[src/rtl/inst_hw_stream.sv]
// Fetch-side halfword streamer: one outstanding 32-bit imem read, split into a DEPTH-entry halfword buffer.
// Branch-to-first-halfword is 3 cycles on a zero-wait memory; fetch stalls when fewer than 2 slots are free.
module inst_hw_stream #(
    parameter int                ADDR_W   = 32,
    parameter int                DEPTH    = 4,
    parameter logic [ADDR_W-1:0] RESET_PC = '0
) (
    input  logic              clk,
    input  logic              rst,
    output logic              imem_req,
    output logic [ADDR_W-1:0] imem_addr,
    input  logic              imem_rvalid,
    input  logic [31:0]       imem_rdata,
    input  logic              branch_valid,
    input  logic [ADDR_W-1:0] branch_addr,
    output logic [15:0]       inst_hw,
    output logic              hw_valid,
    input  logic              hw_ready
);
    localparam int PW = $clog2(DEPTH);
    localparam int CW = PW + 1;

    typedef enum logic [1:0] {S_IDLE, S_WAIT, S_DROP} state_t;

    state_t            r_state;
    logic              r_req;
    logic [ADDR_W-1:0] r_addr;
    logic [ADDR_W-1:0] r_fetch_addr;
    logic              r_skip;
    logic [CW-1:0]     r_count;
    logic [PW-1:0]     r_rd_ptr;
    logic [PW-1:0]     r_wr_ptr;
    logic [15:0]       r_buf [DEPTH];

    logic          w_accept;
    logic          w_push2;
    logic          w_push1;
    logic          w_pop;
    logic          w_issue;
    logic [CW-1:0] w_npush;
    logic [PW-1:0] w_wr_ptr1;
    logic          w_unused_bit0;

    // A redirect kills any same-cycle return, pop and issue.
    assign w_accept  = (r_state == S_WAIT) && imem_rvalid && !branch_valid;
    assign w_push2   = w_accept && !r_skip;
    assign w_push1   = w_accept && r_skip;
    assign w_pop     = hw_valid && hw_ready && !branch_valid;
    assign w_issue   = (r_state == S_IDLE) && !branch_valid && (r_count <= CW'(DEPTH - 2));
    assign w_npush   = w_push2 ? CW'(2) : (w_push1 ? CW'(1) : CW'(0));
    assign w_wr_ptr1 = r_wr_ptr + PW'(1);
    assign w_unused_bit0 = branch_addr[0];

    assign imem_req  = r_req;
    assign imem_addr = r_addr;
    assign hw_valid  = (r_count != '0);
    assign inst_hw   = hw_valid ? r_buf[r_rd_ptr] : 16'h0;

    always_ff @(posedge clk) begin
        if (!rst) begin
            r_state      <= S_IDLE;
            r_req        <= 1'b0;
            r_addr       <= RESET_PC;
            r_fetch_addr <= RESET_PC;
            r_skip       <= 1'b0;
            r_count      <= '0;
            r_rd_ptr     <= '0;
            r_wr_ptr     <= '0;
        end else begin
            case (r_state)
                S_IDLE: begin
                    if (w_issue) begin
                        r_state <= S_WAIT;
                        r_req   <= 1'b1;
                        r_addr  <= r_fetch_addr;
                    end
                end
                S_WAIT: begin
                    // The request stays up after a redirect; its answer must still be drained.
                    if (branch_valid) begin
                        r_state <= S_DROP;
                    end else if (imem_rvalid) begin
                        r_state <= S_IDLE;
                        r_req   <= 1'b0;
                    end
                end
                S_DROP: begin
                    if (imem_rvalid) begin
                        r_state <= S_IDLE;
                        r_req   <= 1'b0;
                    end
                end
                default: r_state <= S_IDLE;
            endcase

            if (branch_valid) begin
                r_count      <= '0;
                r_rd_ptr     <= '0;
                r_wr_ptr     <= '0;
                r_fetch_addr <= {branch_addr[ADDR_W-1:2], 2'b00};
                r_skip       <= branch_addr[1];
            end else begin
                if (w_accept) begin
                    r_fetch_addr <= r_fetch_addr + ADDR_W'(4);
                    r_skip       <= 1'b0;
                end
                if (w_push2) begin
                    r_wr_ptr <= r_wr_ptr + PW'(2);
                end else if (w_push1) begin
                    r_wr_ptr <= w_wr_ptr1;
                end
                if (w_pop) begin
                    r_rd_ptr <= r_rd_ptr + PW'(1);
                end
                r_count <= r_count + w_npush - CW'(w_pop);
            end
        end
    end

    // Buffer storage needs no reset: entries are only visible once counted.
    always_ff @(posedge clk) begin
        if (w_push2) begin
            r_buf[r_wr_ptr]  <= imem_rdata[15:0];
            r_buf[w_wr_ptr1] <= imem_rdata[31:16];
        end else if (w_push1) begin
            r_buf[r_wr_ptr]  <= imem_rdata[31:16];
        end
    end
endmodule

[config.mk]
export PLATFORM = ihp-sg13g2
export DESIGN_NAME = inst_hw_stream
export DESIGN_NICKNAME = d
export VERILOG_FILES = /design/src/rtl/inst_hw_stream.sv
export SDC_FILE = /design/constraint.sdc
export NUM_CORES = 1
export LEC_CHECK = 0
export ABC_AREA = 1
export BUFFER_PORTS_ARGS = -buffer_cell sg13g2_buf_4
export CAP_MARGIN = 20
export CELL_PAD_IN_SITES_DETAIL_PLACEMENT = 2
export CELL_PAD_IN_SITES_GLOBAL_PLACEMENT = 2
export CORE_MARGIN = 35
export CORE_UTILIZATION = 40
export CTS_CLUSTER_DIAMETER = 30
export DETAILED_ROUTE_END_ITERATION = 16
export MAX_ROUTING_LAYER = Metal4
export PLACE_DENSITY_LB_ADDON = 0.1
export SYNTH_ARGS = -nofsm -noshare
export SYNTH_HDL_FRONTEND = slang
export SYNTH_SLANG_ARGS = --single-unit
[constraint.sdc]
create_clock -name clk -period 4.73 [get_ports clk]
set_input_delay 0.473 -clock clk [delete_from_list [all_inputs] [get_ports clk]]
set_output_delay 0.473 -clock clk [all_outputs]
set_load 0.03 [all_outputs]
-- Yosys cells after proc, flatten, opt, wreduce, memory -nomap -nowiden
Memory sizes are Yosys's and may differ from the RTL's. A register that Yosys moved wholly into a read port is not among the register bits.
Cells that the tools add are included.
- add/subtract/negate cells: 6
- magnitude comparators: 1
- eq/ne operators: 4
- muxes and demuxes: 25
- bitwise operators: 2
- reductions and logical operators: 18
- operators with widths (kind ; count):
    $mux W32 ; 2
    $add A32 B3 Y32 const B ; 1
    $mux W16 ; 2
    $mux W2 ; 8
    $mux W1 ; 11
    $logic_and A1 B1 Y1 ; 8
    $pmux W2 S3 ; 1
    $reduce_bool A3 Y1 ; 2
    $add A2 B1 Y2 const B ; 2
    $ne A2 B2 Y1 const B ; 2
    $reduce_bool A2 Y1 ; 2
    $add A3 B2 Y3 ; 1
    $le A3 B2 Y1 const B ; 1
    $pmux W1 S3 ; 1
    $reduce_and A3 Y1 ; 1
    $sub A3 B1 Y3 ; 1
    $add A2 B2 Y2 const B ; 1
    $eq A2 B1 Y1 const B ; 1
    $eq A2 B2 Y1 const B ; 1
    $logic_not A1 Y1 ; 2
    $logic_not A2 Y1 ; 1
    $reduce_and A2 Y1 ; 1
    $reduce_or A2 Y1 ; 1
    $not A1 Y1 ; 1
    $or A1 B1 Y1 ; 1
- register bits after elaboration: 75
- bits in writable memories: 64
- input port bits: 69
- output and inout port bits: 50
- word-level logic and storage cells: 66
- memories: 1
- memories (memory ; depth ; width ; rd ports ; clocked after memory_dff ; write ports ; RTL line ; text):
    r_buf ; 4 ; 16 ; 1 ; 1 ; 2 ; 33 ; logic [15:0] r_buf [DEPTH];

-- Logic depth before layout (Yosys ltp)
Gate-level depths: netlist (run 1).
- depth in word-level cells: 8
- mapped depth: 17
- depth with buffers taken out: 17

-- Worst setup path before layout (run 1)
Ideal clock, no wire load.
- kind: register to register
- start: register r_fetch_addr[3]
- end: register r_fetch_addr[28]
- setup time: 0.125 ns
- arrival time: 1.931 ns
- required time: 4.605 ns
- setup slack: 2.674 ns
- stages on the path, launching flop included: 17
- path buffers: 0
- clock period less this slack: 2.056 ns
- cell sequence: dfrbpq_1 nand2_2 nor3_2 nand4_1 nor3_2 nand4_1 nor3_2 nand4_1 nor3_2 nand4_1 nor3_2 nand2_2 inv_2 nand2_2 nand2_2 nand2_2 a21oi_2
- word-level cells in the longest chain between the ends: 3
- RTL lines (item ; RTL line ; text):
    start: declaration ; 28 ; logic [ADDR_W-1:0] r_fetch_addr;
    start signal: assignment ; 100 ; r_fetch_addr <= {branch_addr[ADDR_W-1:2], 2'b00};
    start signal: assignment ; 104 ; r_fetch_addr <= r_fetch_addr + ADDR_W'(4);
    $add A32 B3 Y32 ; 104 ;
    $mux W32 ; 103 ; if (w_accept) begin
    $mux W32 ; 96 ; if (branch_valid) begin
Every way passes these cells. The select of a mux whose other input is x is not followed.
A chain may end at the register's enable or synchronous reset.

-- Worst setup path after layout (run 1)
- start: register r_fetch_addr[3]
- end: register r_fetch_addr[29]
Same word-level chain as after synthesis.

==> impl_metrics.yaml, run 1 <==
outcome:
  status: "finished with violations"
  violations: "max-fanout violations"
global_route:
  grt_util_all_layers_pct: 11.2
  grt-ovfl-total: 0
  grt_max_degree: 17
  antenna_found_initial: 0
  first_global_vias: 7649
  grt_pass1_wl_um: 57400
floorplanning:
  tap_cells: 0
  die_y_um: 250
  num_rows: 46
  die_area_um2: 62500
  io_pins: 119
  dieWidth_um: 250
  core_area_um2: 31200
  start_util_pct: 41.5
timing:
  finalHoldViolations: 0
  slew_headroom_pct: 73.3
  drv_fanout: 1
  fin_worst_skew_ns: 0.00812
  rsz0062_at_grt: "false"
  final.period_utilization_pct: 57.5
  fmax_ghz: 0.367
  worst_pin_slew_ns: 0.670
  slew_viol_final: 0
  finalSetupTns_ns: 0
  setup_viol: 0
  min_period_ns: 2.72
critical_path:
  cp_data_arrival_time_ns: 2.96
  crit_path_end_kind: "flip-flop"
  path_class: "reg -> reg"
  start_kind: "flip-flop"
  required_ns: 4.97
  crit_fanout: 4
clock_tree:
  cts_tree: "done"
  cts_htree_levels: 5
  clock_latency_ns: 0.37
  cts_root_buffer: "buf_8"
  hold_buffers: 0
  cts_setup_buffers: 0
  ctsLongestPathBuffers: 3
  cts-resized-gates: 0
  numCtsBuffers: 49
  clk_pin_slew_ns: 0.03
  cts_sinks: 137
power_and_ir_drop:
  ir_drop_mv: 5.45
  p_per_area_nw_per_um2: 219
  leakagePower_nw: 957
route:
  wl_um: 38000
  wl_metal3_um: 14900
  vias: 6978
  wire_per_inst_um: 31.8
  dr.pass1.iters: 4
  ant_nets: 0
  routedLengthmetal2_um: 22400
  viasPerCell: 5.85
  drt-initial-drc-count: 360
  wl_metal4_um: 695
  drc_errors: 0
layout:
  syn_to_final_growth_pct: 33.1
  multi_input_area_um2: 5220
  postLayoutCellArea_um2: 17300
  final-seq-area_um2: 6710
  diodes: 0
  nets: 1255
  drive_gt1_share_pct: 14.9
  fillers: 1969
yosys:
  syn_inst: 867
  synth_cell_types: 27
  yosys_warnings: 1
  seq_area_frac_synth_pct: 51.8
  ys_seq_elements: 137
  syn_area_um2: 13000
  syn_avg_cell_area_um2: 14.9
  yosys_most_used_dff: "dfrbpq_1"
job:
  drv_cap: 0
min_path:
  min-delay-path-class: "in -> reg"
place:
  place_hpwl_um: 28900
  port_buffers: 115
  place_area_um2: 15700
  gp_congestion: 0.635
[routing by layer]
layer	global-route usage, %	up-vias	part of all wire [%]
Metal5	-	-	0
Metal2	22.0	3265	59
Metal3	11.5	124	39
Metal4	0.0138	0	1.8
Metal1	-	3589	-
[cell usage in the layout, fill, tap and decap left out, drive strengths merged]
cell type	n
a22oi	61
a21o	1
nor2b	6
dfrbpq	137
mux2	15
tielo	2
nor3	14
a21oi	116
nand3	57
nand3b	3
inv	113
o21ai	103
nand4	7
xnor2	5
buf	235
nor2	33
nand2	144
nor4	1
tiehi	137
a221oi	3
[final timing paths]
kind | from | end | slack (ns) | depth (start not counted)
worst min-delay path | rst | imem_addr[2] | 0.29 | 3
worst max-delay path | r_fetch_addr[3] | r_fetch_addr[29] | 2.01 | 14
worst min register to register | imem_addr[13] | imem_addr[13] | 0.29 | 2
worst max register to register | r_fetch_addr[3] | r_fetch_addr[29] | 2.01 | 14
[worst max-delay path, stage by stage (launching register included)]
cell      delay (ns)
dfrbpq_1        0.21
nand2_2         0.11
nor3_2          0.14
nand4_1         0.26
nor3_2          0.15
nand4_1         0.29
nor3_2          0.15
nand4_1         0.27
nor3_2          0.14
nand4_1         0.26
nor3_2          0.21
nand2_2         0.12
o21ai_1         0.11
nand2_1         0.07
a21oi_1         0.08
[cell families (layout without fill, tap and decap cells)]
family | count (synthesis) | in the layout | synth area share (%)
flops | 137 | 137 | 51.8
compound gates | 284 | 284 | 20.9
xor+xnor | 5 | 5 | 0.560
buf+inv | 159 | 348 | 7.81
simple gates | 265 | 265 | 16.7
mux | 15 | 15 | 2.10
other cells | 2 | 139 | 0.112
[power breakdown]
group	switching, W	internal (W)
registers	0.0000611	0.00182
logic	0.000271	0.000176
clock network	0.000442	0.00101
[final cells by class]
class | instances | share of cell area, %
Multi-Input combinational cell | 569 | 30.3
Sequential cell | 137 | 38.9
Clock buffer | 49 | 8.72
Tie cell | 139 | 5.85
Clock inverter | 9 | 0.284
Inverter | 104 | 3.33
Timing Repair Buffer | 186 | 12.7
[cells in the mapped netlist (2+ instances only)]
master         number  area, um2
a21oi_1           115       1040
a221oi_1            3       43.5
a22oi_1            61        662
buf_1              51        370
dfrbpq_1          137       6710
dlygate4sd2_1       3       43.5
inv_1             101        550
inv_2               2       14.5
mux2_1             15        272
nand2_1           139       1010
nand2_2             5       54.4
nand3_1            57        517
nand3b_1            3       38.1
nand4_1             7       76.2
nor2_1             33        240
nor2b_1             6       54.4
nor3_1              9       81.6
nor3_2              5       81.6
o21ai_1           103        934
xnor2_1             5       72.6
[state kept, by name, summed over array words and instances, names as in the netlist, named ones only]
| register | flops |
|---|---|
| r_fetch_addr | 30 |
| r_rd_ptr | 2 |
| r_skip | 1 |
| imem_req | 1 |
| r_count | 3 |
| r_buf | 64 |
| r_state | 2 |
| imem_addr | 30 |
| r_wr_ptr | 2 |
[through the flow]
| step | hold WS (ns) | utilization, % | power, W | setup slack (ns) | std cells |
|---|---|---|---|---|---|
| finish | 0.288 | 55.3 | 0.00378 | 2.01 | 1193 |
| CTS | 0.264 | 55.3 | 0.00380 | 2.01 | 1193 |
| global placement | 0.282 | 50.3 | 0.00231 | 2.08 | 1135 |
| floorplan | 0.277 | - | 0.00214 | 2.67 | 1004 |
| detailed placement | 0.291 | 50.3 | 0.00233 | 2.06 | 1135 |
| global route | 0.264 | 55.3 | 0.00392 | 1.75 | 1193 |
No activity file was read; power rests on OpenSTA's default activity.
==> inputs of run 2 (changes only) <==
- ABC_AREA: 1 -> 0
- CORE_UTILIZATION: 40 -> 35
- clock period: 4.73 -> 2.4 ns (I/O delays scaled with it)
==> run 2 against run 1 <==
  * The flow still finishes with violations (max-fanout violations)
  * Critical path depth decreased by 10
  * First-iteration DRC count fell by 32%
  * Clock-buffer cell count unchanged
  * Clock power increased by 97%
  * Core utilization down 8.2 points
  * Power grew 81%
  * Area after synthesis rose by 1.2%
  * Register-to-register slack worse by 1.4 ns
==> impl_metrics.yaml, run 2 <==
outcome:
  status: "finished with violations"
  violations: "max-fanout violations"
route:
  drc_errors: 0
  vias: 6112
  wl_metal3_um: 14600
  ant_nets: 0
  drt-initial-drc-count: 245
  routedLengthmetal2_um: 19900
  wl_metal4_um: 412
  wl_um: 34900
  dr.pass1.iters: 4
  viasPerCell: 5.79
  wire_per_inst_um: 33.1
layout:
  layout_common_cells: "137 x dfrbpq_1, 137 x tiehi, 116 x buf_4"
  largest_reg_flops: 64
  fillers: 2337
  syn_to_final_growth_pct: 31.4
  diodes: 0
  postLayoutCellArea_um2: 17200
  regMostFlops: "r_buf"
  final-seq-area_um2: 6710
  nets: 1117
  drive_gt1_share_pct: 16.2
  multi_input_area_um2: 5540
  final_cells: 1055
clock_tree:
  cts_sinks: 137
  cts_htree_levels: 5
  cts_root_buffer: "buf_8"
  cts_setup_buffers: 0
  hold_buffers: 0
  cts-resized-gates: 0
  clk_pin_slew_ns: 0.02
  numCtsBuffers: 49
  clock_latency_ns: 0.37
  cts_tree: "done"
  ctsLongestPathBuffers: 3
global_route:
  grt-ovfl-total: 0
  grt_pass1_wl_um: 53400
  grt_util_all_layers_pct: 9.23
  antenna_found_initial: 0
  first_global_vias: 6823
  grt_max_degree: 17
yosys:
  yosysMostFrequentCell: "dfrbpq_1"
  ys_seq_elements: 137
  syn_avg_cell_area_um2: 17.7
  synth_commonest_cells: "137 x dfrbpq_1, 82 x nand2_1, 65 x o21ai_1"
  synth_top_area_share_pct: 51.2
  syn_inst: 741
  syn_area_um2: 13100
  yosys_warnings: 1
  synth_cell_types: 34
  yosys.area.top_type: "dfrbpq_1"
  yosys_most_used_dff: "dfrbpq_1"
  seq_area_frac_synth_pct: 51.2
  synthTopCellsByArea: "dfrbpq_1 51%, mux2_1 5.8%, a22oi_1 5.3%, mux4_1 4.7%, nand2_1 4.5%"
timing:
  fin_worst_skew_ns: 0.00713
  rsz0062_at_grt: "false"
  setup_viol: 0
  finalHoldViolations: 0
  finalSetupTns_ns: 0
  fin_hold_ws_ns: 0.0525
  slew_viol_final: 0
  fmax_ghz: 0.546
  drv_fanout: 1
  final.period_utilization_pct: 76.3
  worst_pin_slew_ns: 0.618
  min_period_ns: 1.83
  slew_headroom_pct: 75.4
critical_path:
  start_kind: "flip-flop"
  required_ns: 2.16
  crit_path_end_kind: "output pin"
  reg2regPathDepth: 7
  crit_fanout: 7
  path_class: "reg -> out"
  cp_data_arrival_time_ns: 1.59
floorplanning:
  die_area_um2: 69500
  start_util_pct: 35.9
  dieWidth_um: 264
  num_rows: 50
  io_pins: 119
  tap_cells: 0
  core_area_um2: 36600
  die_y_um: 264
power_and_ir_drop:
  power_w: 0.00686
  ir_drop_mv: 9.41
  p_per_area_nw_per_um2: 398
  leakagePower_nw: 1290
place:
  place_area_um2: 15700
  dp.cells: 997
  place_hpwl_um: 26700
  port_buffers: 115
  gp_congestion: 0.657
min_path:
  worstHoldPathCells: 3
  min-delay-path-class: "in -> reg"
job:
  drv_cap: 0
## run 2: path summary, 6_finish.rpt
path,start,slack (ns),endpoint
worst max-delay path,flip-flop,0.57,inst_hw[1]
worst min-delay path,imem_rdata[29],0.05,r_buf[3][13]
worst max register to register,r_state[1],0.63,r_buf[0][13]
worst min register to register,r_buf[1][9],0.28,r_buf[1][9]
## run 2: power breakdown
group / internal, W / switching (W) / total, W
logic: 0.000275 / 0.000273 / 0.000548
clock network: 0.00198 / 0.000865 / 0.00285
registers: 0.00336 / 0.0000985 / 0.00346
## run 2: routing by layer
layer,track usage [%],share of wire (%),vias up
Metal5,-,0,-
Metal4,0,1.2,0
Metal1,-,-,3175
Metal2,17.4,57,2886
Metal3,10.1,42,51
## run 2: cell type report
class	instances	area share, %
sequential	137	39.0
multi-input combinational	492	32.1
timing repair buffer	181	12.5
clock buffer	49	8.73
tie	139	5.86
inverter	48	1.52
clock inverter	9	0.284
## run 2: critical path: stages (launching register included)
cell,delay (ns)
dfrbpq_1,0.40
buf_1,0.34
mux4_1,0.31
and2_1,0.09
buf_4,0.09
## run 2: kinds of logic after synthesis
family,Yosys count,synth area share (%)
AND/OR/NAND/NOR,227,15.0
AO/OA/AOI/OAI,172,12.8
flip-flops,137,51.2
buffers and inverters,110,6.49
multiplexers,58,10.5
XOR/XNOR,35,3.88
other,2,0.111
## run 2: through the flow
step	worst slack, ns	utilization [%]
after floorplan	1.04	-
after CTS	0.530	47.1
after detailed placement	0.600	42.9
after global placement	0.653	42.9
final	0.569	47.1
after global routing	0.437	47.1
